<file path="src/rtl/fetch_unit_if.sv">
// Fetch handshake bundle between control unit, instruction memory and fetch_unit.
//   fetch_req/pc_in/flush : fetch request from control unit / pc unit
//   mem_rd_en/mem_addr    : read strobe and word address to instruction memory
//   mem_rdata/mem_rvalid  : read response from instruction memory
//   ir/ir_valid/busy/fetch_err : fetch results and status
// master: environment side (control unit + memory); slave: fetch_unit.
interface fetch_unit_if #(
    parameter int unsigned ADDR_W = 6
);
    logic              fetch_req;
    logic [31:0]       pc_in;
    logic              flush;
    logic              mem_rd_en;
    logic [ADDR_W-1:0] mem_addr;
    logic [31:0]       mem_rdata;
    logic              mem_rvalid;
    logic [31:0]       ir;
    logic              ir_valid;
    logic              busy;
    logic              fetch_err;

    modport master (
        output fetch_req, pc_in, flush, mem_rdata, mem_rvalid,
        input  mem_rd_en, mem_addr, ir, ir_valid, busy, fetch_err
    );

    modport slave (
        input  fetch_req, pc_in, flush, mem_rdata, mem_rvalid,
        output mem_rd_en, mem_addr, ir, ir_valid, busy, fetch_err
    );
endinterface

</file>
<file path="src/rtl/fetch_unit.sv">
// Instruction-fetch stage: issues one memory read per request, waits for the
// read-valid, registers the returned word into ir and pulses ir_valid.
// Misaligned PCs and memory timeouts park the unit in a sticky error state
// that only flush clears.
// Ports:
//   clk        rising-edge clock
//   rst        asynchronous active-high reset
//   bus        fetch_unit_if.slave (request, memory and result signals)
module fetch_unit #(
    parameter int unsigned ADDR_W   = 6,
    parameter int unsigned MAX_WAIT = 15
) (
    input  logic         clk,
    input  logic         rst,
    fetch_unit_if.slave  bus
);
    localparam int unsigned CNT_W = 8;

    typedef enum logic [2:0] {
        S_IDLE,
        S_REQ,
        S_WAIT,
        S_DONE,
        S_ERR
    } state_t;

    state_t            state, state_nxt;
    logic [ADDR_W-1:0] addr_q, addr_nxt;
    logic [31:0]       ir_q, ir_nxt;
    logic [CNT_W-1:0]  cnt_q, cnt_nxt;

    // PC bits above the memory window are intentionally ignored (address wraps).
    logic unused_pc_bits;
    assign unused_pc_bits = ^bus.pc_in[31:ADDR_W+2];

    // State and datapath registers
    always_ff @(posedge clk or posedge rst) begin
        if (rst) begin
            state  <= S_IDLE;
            addr_q <= '0;
            ir_q   <= '0;
            cnt_q  <= '0;
        end else begin
            state  <= state_nxt;
            addr_q <= addr_nxt;
            ir_q   <= ir_nxt;
            cnt_q  <= cnt_nxt;
        end
    end

    // Next-state logic; flush outranks rvalid and timeout
    always_comb begin
        state_nxt = state;
        addr_nxt  = addr_q;
        ir_nxt    = ir_q;
        cnt_nxt   = cnt_q;
        case (state)
            S_IDLE: begin
                if (bus.fetch_req && !bus.flush) begin
                    if (bus.pc_in[1:0] != 2'b00) begin
                        state_nxt = S_ERR;
                    end else begin
                        addr_nxt  = bus.pc_in[ADDR_W+1:2];
                        state_nxt = S_REQ;
                    end
                end
            end
            S_REQ: begin
                cnt_nxt   = '0;
                state_nxt = bus.flush ? S_IDLE : S_WAIT;
            end
            S_WAIT: begin
                if (bus.flush) begin
                    state_nxt = S_IDLE;
                end else if (bus.mem_rvalid) begin
                    ir_nxt    = bus.mem_rdata;
                    state_nxt = S_DONE;
                end else if (cnt_q == CNT_W'(MAX_WAIT - 1)) begin
                    // rvalid already had its chance in this last WAIT cycle
                    state_nxt = S_ERR;
                end else begin
                    cnt_nxt = cnt_q + CNT_W'(1);
                end
            end
            S_DONE: begin
                state_nxt = S_IDLE;
            end
            S_ERR: begin
                if (bus.flush) begin
                    state_nxt = S_IDLE;
                end
            end
            default: begin
                state_nxt = S_IDLE;
            end
        endcase
    end

    // Outputs come straight from registers or the state decode
    assign bus.mem_rd_en = (state == S_REQ);
    assign bus.mem_addr  = addr_q;
    assign bus.ir        = ir_q;
    assign bus.ir_valid  = (state == S_DONE);
    assign bus.busy      = (state == S_REQ) || (state == S_WAIT) || (state == S_DONE);
    assign bus.fetch_err = (state == S_ERR);
endmodule

</file>
<file path="src/flat_wrapper.sv">
// flat-port wrapper written by rule: the top's interface ports become plain ports
module fetch_unit_flat 
#(
    parameter int unsigned ADDR_W   = 6,
    parameter int unsigned MAX_WAIT = 15
)
  (clk, rst, bus_fetch_req, bus_pc_in, bus_flush, bus_mem_rdata, bus_mem_rvalid, bus_mem_rd_en, bus_mem_addr, bus_ir, bus_ir_valid, bus_busy, bus_fetch_err);
  fetch_unit_if #(.ADDR_W(ADDR_W)) bus_i ();
  input  logic clk;
  input  logic rst;
  input wire logic [$bits(bus_i.fetch_req)-1:0] bus_fetch_req;
  input wire logic [$bits(bus_i.pc_in)-1:0] bus_pc_in;
  input wire logic [$bits(bus_i.flush)-1:0] bus_flush;
  input wire logic [$bits(bus_i.mem_rdata)-1:0] bus_mem_rdata;
  input wire logic [$bits(bus_i.mem_rvalid)-1:0] bus_mem_rvalid;
  output wire logic [$bits(bus_i.mem_rd_en)-1:0] bus_mem_rd_en;
  output wire logic [$bits(bus_i.mem_addr)-1:0] bus_mem_addr;
  output wire logic [$bits(bus_i.ir)-1:0] bus_ir;
  output wire logic [$bits(bus_i.ir_valid)-1:0] bus_ir_valid;
  output wire logic [$bits(bus_i.busy)-1:0] bus_busy;
  output wire logic [$bits(bus_i.fetch_err)-1:0] bus_fetch_err;
  assign bus_i.fetch_req = bus_fetch_req;
  assign bus_i.pc_in = bus_pc_in;
  assign bus_i.flush = bus_flush;
  assign bus_i.mem_rdata = bus_mem_rdata;
  assign bus_i.mem_rvalid = bus_mem_rvalid;
  assign bus_mem_rd_en = bus_i.mem_rd_en;
  assign bus_mem_addr = bus_i.mem_addr;
  assign bus_ir = bus_i.ir;
  assign bus_ir_valid = bus_i.ir_valid;
  assign bus_busy = bus_i.busy;
  assign bus_fetch_err = bus_i.fetch_err;
  fetch_unit #(.ADDR_W(ADDR_W), .MAX_WAIT(MAX_WAIT)) u_core (.clk(clk), .rst(rst), .bus(bus_i));
endmodule
</file>
<file path="config.mk">
export PLATFORM = asap7
export DESIGN_NAME = fetch_unit_flat
export DESIGN_NICKNAME = d
export VERILOG_FILES = /design/src/rtl/fetch_unit_if.sv /design/src/rtl/fetch_unit.sv /design/src/flat_wrapper.sv
export SDC_FILE = /design/constraint.sdc
export NUM_CORES = 1
export LEC_CHECK = 0
export BUFFER_PORTS_ARGS = -buffer_cell BUFx4_ASAP7_75t_R
export CAP_MARGIN = 40
export CORE_AREA = 1.2 1.2 10.4 10.6
export CORNER = BC
export CTS_CLUSTER_DIAMETER = 40
export CTS_CLUSTER_SIZE = 28
export DETAILED_ROUTE_END_ITERATION = 10
export DIE_AREA = 0 0 11.6 11.8
export GPL_ROUTABILITY_DRIVEN = 0
export PLACE_DENSITY = 0.73
export SLEW_MARGIN = 40
export SYNTH_ARGS = -nofsm -noshare
export SYNTH_HDL_FRONTEND = slang
export SYNTH_SLANG_ARGS = --single-unit
</file>
<file path="constraint.sdc">
# times in ps, capacitances in fF
create_clock -name clk -period 202 [get_ports clk]
set_clock_uncertainty 5 [all_clocks]
set_input_delay 10.1 -clock clk [delete_from_list [all_inputs] [get_ports clk]]
set_output_delay 10.1 -clock clk [all_outputs]
set_load 2 [all_outputs]
</file>
* Word-level counts from Yosys, hierarchy flattened *
Index checks and enable logic that the tools add are counted.

storage, ports and cells
  register bits = 49
  input bits = 69
  output and inout bits = 42
  word-level logic and storage cells = 41

operators by class
  $add $sub $neg = 1
  equal/unequal tests = 11
  muxes and demuxes = 12
  bitwise gates (word level) = 2
  reduce and logical (&&, ||, !) cells = 11

operators by type and width
  cell                                            count
  two-way mux 8 bit                               3
  two-way mux 3 bit                               6
  case mux 8 bit (2 select lines)                 1
  case mux 3 bit (4 select lines)                 1
  AND reduction 3 bit                             3
  adder 8 x 1 -> 8 bit (second input constant)    1
  == test 8 x 4 -> 1 bit (second input constant)  1
  != test 2 bit (second input constant)           4
  == test 3 x 2 -> 1 bit (second input constant)  2
  != test 4 x 3 -> 1 bit (second input constant)  1
  AND reduction 4 bit                             1
  nonzero test 2 bit                              2
  == test 3 x 1 -> 1 bit (second input constant)  1
  == test 3 bit (second input constant)           1
  logical NOT 3 bit                               1
  logical OR 1 bit                                2
  two-way mux 2 bit                               1
  != test 2 x 1 -> 1 bit (second input constant)  1
  NOT 1 bit                                       2
  logical AND 1 bit                               1
  logical NOT 1 bit                               1

* Depth between registers and ports, before layout *
Gate-level depths: netlist of run 1.

  depth in word-level cells = 5
  depth in mapped cells = 6
  depth with buffers taken out = 4

* Worst setup path after synthesis of run 1 *
No wires, ideal clock.

  kind = reg-to-reg
  start point = register u_core.state[0]
  end point = register u_core.ir_q[0] (netlist: u_core.bus.ir[0])
  setup time = 14.7 ps
  arrival time = 161.0 ps
  data required time = 182.3 ps
  slack = 21.3 ps
  stages on the path, launching flop included = 6
  path buffers = 1
  period minus slack after synthesis = 180.7 ps
  cell sequence = DFFASRHQNx1 > INVx1 > OR5x2 > INVx4 > BUFx6f > OA21x2

between the ends
  cells in the longest elaborated chain, start to end = 2

RTL lines
  what                           RTL line          source
  start, declared                fetch_unit.sv:27  state_t state, state_nxt;
  start signal, assigned         fetch_unit.sv:44  state <= state_nxt;
  == test 3 x 2 -> 1 bit         fetch_unit.sv:57  case (state)
  AND reduction 3 bit (no line)  n/a
  end signal, assigned           fetch_unit.sv:46  ir_q <= ir_nxt;
  end, declared                  fetch_unit.sv:29  logic [31:0] ir_q, ir_nxt;

Every way passes these cells.
A chain may end at the register's enable or synchronous reset.

* Worst setup path in the final report of run 1 *
  start point = register u_core.state[0]
  end point = register u_core.ir_q[9] (netlist: u_core.bus.ir[9])

The elaborated chain is that of the path after synthesis.

==> results.cfg, run 1 <==
[sta]
hold_viol = 0
finalHoldWorstSlack_ps = 0.05060
slew_headroom_pct = 65.90
setup_ws_ps = 8.728
setup_viol = 0
clock.fmax_ghz = 5.174
min_period_over_period_pct = 95.68
min_period_ps = 193.3
tightest_slew_ps = 109.1
drv_slew = 0

[grt]
grt_pass1_wl_um = 1309
grtUsagem4_pct = 2.575
m3_usage_pct = 14.99
grt_pass1_vias = 2845
grtUsageTotal_pct = 7.301
use_m2_pct = 15.75
busiest_layer = M2
grt-ovfl-total = 0
grt_max_degree = 50

[drt]
drc_errors = 0
viasPerCell = 5.530
num_vias = 2953
postRouteWirelength_um = 815
drtIter0Drc = 90
dr.pass1.iters = 2
antenna_left = 0
routedWlPerCell_um = 1.526

[clock_network]
clkLatencyLatePin_ps = 41
htreeDepth = 2
cts_sinks = 49
cts_root_buf = BUFx2
tritoncts = done
numCtsBuffers = 5
clk_pin_slew_worst_paths_ps = 35
cts_buffer_depth = 2

[worst_setup_path]
cp_top_family = simple AND/OR/NAND/NOR gates
slowest_stage = DFFASRHQNx1
slowest_delay_ps = 59
startpoint_type = flop
crit_buf_inv = 2
critical_path_class = reg2reg
endpoint_kind = flop
critical_path_required_ps = 237
crit_path_cell_trace = INVx1 > OR5x2 > BUFx3 > OR2x2 > OA21x2
arrival_ps = 228
critPathMaxFanout = 18

[cells_and_area]
diodes = 0
nets = 535
fin_cells = 534
drive_above_1_share_pct = 56.65
areaGrowthSynthToFinish_pct = 50.18
fin_util_pct = 65.37

[placed_design]
hpwl_um = 569
place_ws_ps = 14.32
numPortBuffers = 86
dp.cells = 455

[run_status]
status = finished clean

[synth]
yosysTopAreaCell = DFFASRHQNx1
synth_seq_cells = 49
syn_inst = 252
synth_common_cells = INVx1 (51), DFFASRHQNx1 (49), OA21x2 (39)
yosysMostFrequentCell = INVx1
synthArstFlopShare_pct = 100.0
synth_area_um2 = 36.47
yosysSeqAreaShare_pct = 50.94
synth.area.top_cells = DFFASRHQNx1 (51%), OA21x2 (11%), OR2x2 (7.7%)
synth_top_area_share_pct = 50.94
avgSynthCellArea_um2 = 0.1447
synth_ff_type = DFFASRHQNx1
synth_warnings = 1
yosysUniqueCellTypes = 30

[pwr]
p_total_uw = 1746
power.density_nw_per_um2 = 31890
power_leakage_uw = 0.02938
peakVddDrop_mv = 8.502

[floorplan]
die_area_um2 = 136.9
die_y_um = 11.80
coreArea_um2 = 83.78
initial_core_util_pct = 43.53
design.portCount = 111
die_x_um = 11.60
rows = 34

[hold_path]
hp-class = in2async

[job]
maxCapViolations = 0
==> flip-flops by register name (all words and copies together) (netlist names) <==
register	flops
u_core.bus.ir	32
u_core.cnt_q	8
u_core.bus.mem_addr	6
u_core.state	3
==> routing by layer <==
metal  up-vias  wire (µm)
M4          47         75
M2        1571        303
M7           -          0
M1        1175          -
M5           0         39
M3         160        397
M6           0          0
==> layout by cell type, fill, tap and decap left out, types with 2 or more instances in the layout <==
cell / Yosys / routed
BUFx4: 0 / 86
BUFx2: 2 / 76
INVx1: 51 / 51
DFFASRHQNx1: 49 / 49
TIEHIx1: 1 / 49
OA21x2: 39 / 39
OR2x2: 32 / 32
BUFx3: 1 / 14
OR3x1: 12 / 12
NAND2x1: 9 / 9
OAI21x1: 8 / 8
NOR2x1: 7 / 7
OA211x2: 4 / 4
OR5x1: 3 / 3
AO211x2: 3 / 3
AND3x1: 3 / 3
AND2x2: 3 / 3
INVx4: 2 / 2
AOI21x1: 2 / 2
AO221x1: 2 / 2
==> cells by family after synthesis <==
logic type | count (synthesis) | share of synthesized area, %
AOI/OAI and AO/OA | 61 | 19.15
DFF | 49 | 50.94
buffers and inverters | 66 | 10.92
other | 1 | 0.1200
and+or+nand+nor | 75 | 18.87
==> final timing paths <==
kind | start | depth (start not counted) | slack [ps] | to
max in group asynchronous | rst | 3 | 167 | u_core.state[0]$_DFFE_PP0P_
max | u_core.state[0]$_DFFE_PP0P_ | 5 | 9 | u_core.bus.ir[9]$_DFFE_PP0P_
min | rst | 3 | 0.05 | u_core.bus.ir[4]$_DFFE_PP0P_
min in group clk | bus_mem_rdata[12] | 4 | 2 | u_core.bus.ir[12]$_DFFE_PP0P_
max reg2reg | u_core.state[0]$_DFFE_PP0P_ | 5 | 9 | u_core.bus.ir[9]$_DFFE_PP0P_
min reg2reg | u_core.cnt_q[7]$_DFFE_PP0P_ | 1 | 36 | u_core.cnt_q[7]$_DFFE_PP0P_
==> report_power, final <==
part / internal (µW) / switching, µW / leakage, µW / total, µW
Clock: 41.4 / 119 / 0.000348 / 160
Combinational: 525 / 372 / 0.0234 / 897
Sequential: 600 / 88.5 / 0.00562 / 689
Total: 1170 / 579 / 0.0294 / 1750
==> final cells by class <==
type,instances,area (µm²)
clock buffers,5,0.3645
clock inverters,2,0.1750
fillers,427,29.01
inverters,54,2.464
multi-input cells,136,13.88
flip-flops and latches,49,18.57
well taps,68,1.983
tie cells,49,2.143
repair buffers,171,15.18
==> timing repair <==
action                                  CTS  global route
gates resized for setup                   0             1
hold buffers                             51            20
setup buffers                             0             1
endpoints found under the setup margin    0             3
endpoints found under the hold margin    41            20
==> tightest hold or removal path: stages <==
cell and delay (ps):
BUFx4 16, INVx1 6, BUFx3 44
==> per-stage QoR <==
| step | cell area, µm² | setup TNS (ps) |
|---|---|---|
| 3_5_place_dp | 48.95 | 0 |
| 4_1_cts | 53.20 | 0 |
| 6_report | 54.76 | 0 |
| 5_1_grt | 54.76 | -3.578 |
| 2_1_floorplan | 38.56 | 0 |
| 3_3_place_gp | 48.95 | 0 |
Note: power is estimated with default switching activity, not from simulation.
==> inputs of run 2 (changes only) <==
--- a/config.mk
+++ b/config.mk
@@ -15,6 +15,8 @@
 export DIE_AREA = 0 0 11.6 11.8
 export GPL_ROUTABILITY_DRIVEN = 0
 export PLACE_DENSITY = 0.73
+export RECOVER_POWER = 100
+export SKIP_CTS_REPAIR_TIMING = 1
 export SLEW_MARGIN = 40
 export SYNTH_ARGS = -nofsm -noshare
 export SYNTH_HDL_FRONTEND = slang
==> run 2 against run 1 <==
  * Sequential power about the same
  * Hold slack better by 2.2 ps
  * Cell count up 1.3%
  * Clock power about the same
  * Die area unchanged
  * Fmax down 1.2%
  * Utilization up 0.54 points
  * Critical path type unchanged
==> results.cfg, run 2 (synthesis results as in run 1) <==
[sta]
setup_tns_ps = 0
rsz0062_at_grt = false
min_period_ps = 195.6
hold_viol = 0
setup_viol = 0
min_period_over_period_pct = 96.81
tightest_slew_ps = 159.4
drv_slew = 0
clock.fmax_ghz = 5.114
slew_headroom_pct = 50.20

[drt]
drtIter0Drc = 84
num_vias = 3019
postRouteWirelength_um = 813
antenna_left = 0
dr.pass1.iters = 4
drc_errors = 0
routedWlPerCell_um = 1.503
viasPerCell = 5.580

[cells_and_area]
drive_above_1_share_pct = 57.08
fillCellCount = 425
diodes = 0
areaGrowthSynthToFinish_pct = 51.42
multi_input_area_um2 = 13.87
largest_reg_flops = 32
final_cell_mix = BUFx2 (86), BUFx4 (86), INVx1 (51)
nets = 542
fin_util_pct = 65.91
seq_area_um2 = 18.57

[run_status]
status = finished clean

[grt]
grt-ovfl-total = 0
grt_max_degree = 50
grt_pass1_wl_um = 1200
grt_pass1_vias = 2528
grtUsageTotal_pct = 6.767

[floorplan]
die_y_um = 11.80
die_area_um2 = 136.9
design.portCount = 111
die_x_um = 11.60
coreArea_um2 = 83.78
rows = 34
initial_core_util_pct = 43.53

[worst_setup_path]
crit_path_cell_trace = INVx1 > OR5x2 > BUFx3 > OR2x2 > OA21x2
arrival_ps = 229
endpoint_kind = flop
slowest_delay_ps = 60
critPathMaxFanout = 18
critical_path_required_ps = 236
slowest_stage = DFFASRHQNx1
startpoint_type = flop
critical_path_class = reg2reg

[clock_network]
clk_pin_slew_worst_paths_ps = 36
cts_sinks = 49
cts_buffer_depth = 2
cts_root_buf = BUFx2
tritoncts = done
numCtsBuffers = 5
htreeDepth = 2
clkLatencyLatePin_ps = 42

[pwr]
power.density_nw_per_um2 = 31570
peakVddDrop_mv = 8.651
power_leakage_uw = 0.02954

[hold_path]
hp-class = in2reg

[job]
maxCapViolations = 0

[placed_design]
hpwl_um = 569
numPortBuffers = 86
## run 2: final cells by class
| class | count | share of cell area, % |
|---|---|---|
| sequential | 49 | 33.64 |
| inverter | 54 | 4.463 |
| clock buffer | 5 | 0.6602 |
| clock inverter | 2 | 0.3169 |
| multi-input combinational | 136 | 25.11 |
| timing repair buffer | 178 | 28.33 |
| tie | 49 | 3.882 |
| tap | 68 | 3.591 |
## run 2: path summary, 6_finish.rpt
path	cells past startpoint	slack [ps]	from	to
setup / recovery	5	6	u_core.state[0]$_DFFE_PP0P_	u_core.bus.ir[19]$_DFFE_PP0P_
hold / removal	4	2	bus_mem_rdata[5]	u_core.bus.ir[5]$_DFFE_PP0P_
setup reg to reg	5	6	u_core.state[0]$_DFFE_PP0P_	u_core.bus.ir[19]$_DFFE_PP0P_
hold reg to reg	1	37	u_core.cnt_q[7]$_DFFE_PP0P_	u_core.cnt_q[7]$_DFFE_PP0P_
max in group asynchronous	3	144	rst	u_core.cnt_q[1]$_DFFE_PP0P_
min in group asynchronous	3	14	rst	u_core.bus.ir[4]$_DFFE_PP0P_
## run 2: per-stage QoR
stage | instance area, µm² | hold slack, ps | setup WS [ps] | cells | power (µW)
6_report | 55.21 | 2.203 | 6.445 | 541 | 1743
5_1_grt | 55.21 | -0.3764 | 1.020 | 541 | 1808
4_1_cts | 49.48 | -22.11 | 3.574 | 462 | 1719
3_5_place_dp | 48.95 | 26.94 | 14.32 | 455 | 1561
3_3_place_gp | 48.95 | 26.86 | 15.08 | 455 | 1554
2_1_floorplan | 38.56 | 9.984 | 21.33 | 300 | 1202
## run 2: worst max-delay path: cells and delay by family (launching register included)
| family | cells | cell delay, ps |
|---|---|---|
| DFF | 1 | 60 |
| buffers and inverters | 2 | 40 |
| AOI/OAI and AO/OA | 1 | 12 |
| and+or+nand+nor | 2 | 69 |
## run 2: metal layers
| metal | vias to the layer above | wire length [µm] | GRT usage (%) |
|---|---|---|---|
| M7 | - | 0 | 0 |
| M6 | 0 | 0 | 0 |
| M5 | 0 | 45 | 3.162 |
| M4 | 47 | 77 | 2.778 |
| M3 | 164 | 396 | 12.38 |
| M2 | 1619 | 294 | 15.21 |
| M1 | 1189 | - | - |
## run 2: where the power goes
group	internal [µW]	total, µW	switching [µW]
clock network	41.5	163	121
registers	601	689	88.0
logic	522	892	370
==> inputs of run 3 (changes only) <==
--- a/config.mk
+++ b/config.mk
@@ -14,7 +14,7 @@
 export DETAILED_ROUTE_END_ITERATION = 10
 export DIE_AREA = 0 0 11.6 11.8
 export GPL_ROUTABILITY_DRIVEN = 0
-export PLACE_DENSITY = 0.73
+export PLACE_DENSITY_LB_ADDON = 0.3
 export RECOVER_POWER = 100
 export SKIP_CTS_REPAIR_TIMING = 1
 export SLEW_MARGIN = 40
==> run 3 against run 2 <==
  * Count of clock-buffer cells in the layout unchanged
  * Sequential share of layout area increased by 0.16 points
  * Routed wire length decreased by 0.49%
  * Sequential power about the same
  * Die area unchanged
  * Hold slack got worse by 0.39 ps
  * Utilization decreased by 0.31 points
  * Via count decreased by 1.6%
  * Critical path depth increased by 2
  * Sequential cell count unchanged
  * Critical path type unchanged
  * Critical endpoint is now u_core.bus.mem_addr[1]$_DFFE_PP0P_
  * Largest cell class unchanged
  * Largest power group unchanged
==> results.cfg, run 3 (synthesis results as in run 1) <==
[run_status]
status = finished clean

[cells_and_area]
final_cell_mix = BUFx4 (86), BUFx2 (81), INVx1 (51)
fin_util_pct = 65.59
diodes = 0
multi_input_area_um2 = 13.88
areaGrowthSynthToFinish_pct = 50.70
seq_area_um2 = 18.57
layout_commonest_cell = BUFx4
fillCellCount = 444
nets = 538
drive_above_1_share_pct = 56.93
fin_cells = 537
largest_reg_flops = 32

[clock_network]
cts_root_buf = BUFx2
numCtsBuffers = 5
cts_buffer_depth = 2
clk_pin_slew_worst_paths_ps = 33
tritoncts = done
htreeDepth = 2
clkLatencyLatePin_ps = 42
cts_sinks = 49

[grt]
grt_pass1_wl_um = 1202
grt_max_degree = 50
grt-ovfl-total = 0
grtUsageTotal_pct = 6.702
grt_pass1_vias = 2565

[floorplan]
die_area_um2 = 136.9
rows = 34
die_y_um = 11.80
die_x_um = 11.60
initial_core_util_pct = 43.53
coreArea_um2 = 83.78
design.portCount = 111

[drt]
num_vias = 2972
postRouteWirelength_um = 809
antenna_left = 0
drc_errors = 0
dr.pass1.iters = 2
drtIter0Drc = 46
routedWlPerCell_um = 1.507
viasPerCell = 5.534

[hold_path]
hp-class = in2reg

[placed_design]
hpwl_um = 548.8
numPortBuffers = 86
dp.cells = 455

[worst_setup_path]
slowest_delay_ps = 49
slowest_stage = DFFASRHQNx1
arrival_ps = 223
startpoint_type = flop
crit_path_cell_trace = BUFx2 > NAND3x1 > OR5x1 > BUFx3 > NAND2x1 > OA21x2 > BUFx2
critical_path_class = reg2reg
cp_common_cell = BUFx2
critical_path_required_ps = 228
critPathMaxFanout = 12
endpoint_kind = flop
cp_top_family = simple AND/OR/NAND/NOR gates
crit_buf_inv = 3

[sta]
rsz0062_at_grt = false
min_period_over_period_pct = 97.48
slew_headroom_pct = 46.90
setup_viol = 0
clock.fmax_ghz = 5.078
tightest_slew_ps = 169.9
drv_slew = 0
min_period_ps = 196.9
setup_tns_ps = 0
hold_viol = 0

[pwr]
power.density_nw_per_um2 = 32020
power_leakage_uw = 0.02947
peakVddDrop_mv = 7.540

[job]
maxCapViolations = 0
[run 3: changes by cell type in the layout (fill, tap and decap cells not counted)]
cell	previous run	this run
BUFx3	11	12
BUFx2	86	81
AND4x2	0	1
AND4x1	2	1
[run 3: cell type report]
type                            instances  share of cell area, %
Tap cell                               68                  3.608
Inverter                               54                  4.484
Sequential cell                        49                  33.80
Multi-Input combinational cell        136                  25.26
Clock inverter                          2                 0.3184
Tie cell                               49                  3.900
Clock buffer                            5                 0.6633
Timing Repair Buffer                  174                  27.96
[run 3: report_power, final]
| group | leakage [µW] | switching [µW] | internal [µW] |
|---|---|---|---|
| clock | 0.000348 | 120 | 41.5 |
| combinational | 0.0235 | 375 | 535 |
| sequential | 0.00562 | 87.9 | 601 |
[run 3: worst reg2reg max path: stages, from the launching register on]
cell	delay, ps
DFFASRHQNx1	49
BUFx2	21
NAND3x1	12
OR5x1	36
BUFx3	23
NAND2x1	12
OA21x2	16
BUFx2	12
[run 3: metrics by stage]
step	setup WS, ps	cell area (µm²)	power [µW]	hold slack [ps]
global route	1.684	54.95	1824	-0.3831
global placement	14.97	48.95	1553	26.83
CTS	2.411	49.48	1719	-21.88
detailed placement	14.15	48.95	1560	27.09
finish	5.087	54.95	1760	1.816
floorplan	21.33	38.56	1202	9.984
[run 3: path summary, 6_finish.rpt]
check	startpoint	endpoint	slack [ps]	cells past startpoint
worst min register to register	u_core.cnt_q[7]$_DFFE_PP0P_	u_core.cnt_q[7]$_DFFE_PP0P_	38	1
min in group asynchronous	rst	u_core.bus.ir[27]$_DFFE_PP0P_	18	4
worst max-delay path	u_core.state[1]$_DFFE_PP0P_	u_core.bus.mem_addr[1]$_DFFE_PP0P_	5	7
worst max register to register	u_core.state[1]$_DFFE_PP0P_	u_core.bus.mem_addr[1]$_DFFE_PP0P_	5	7
max in group asynchronous	rst	u_core.cnt_q[2]$_DFFE_PP0P_	129	4
worst min-delay path	bus_mem_rdata[30]	u_core.bus.ir[30]$_DFFE_PP0P_	2	4
[run 3: per-layer routing]
metal / track usage [%] / up-vias / routed length, µm
M1: - / 1181 / -
M2: 14.96 / 1589 / 297
M3: 12.02 / 155 / 396
M4: 2.836 / 47 / 77
M5: 3.466 / 0 / 38
M6: 0 / 0 / 0
M7: 0 / - / 0
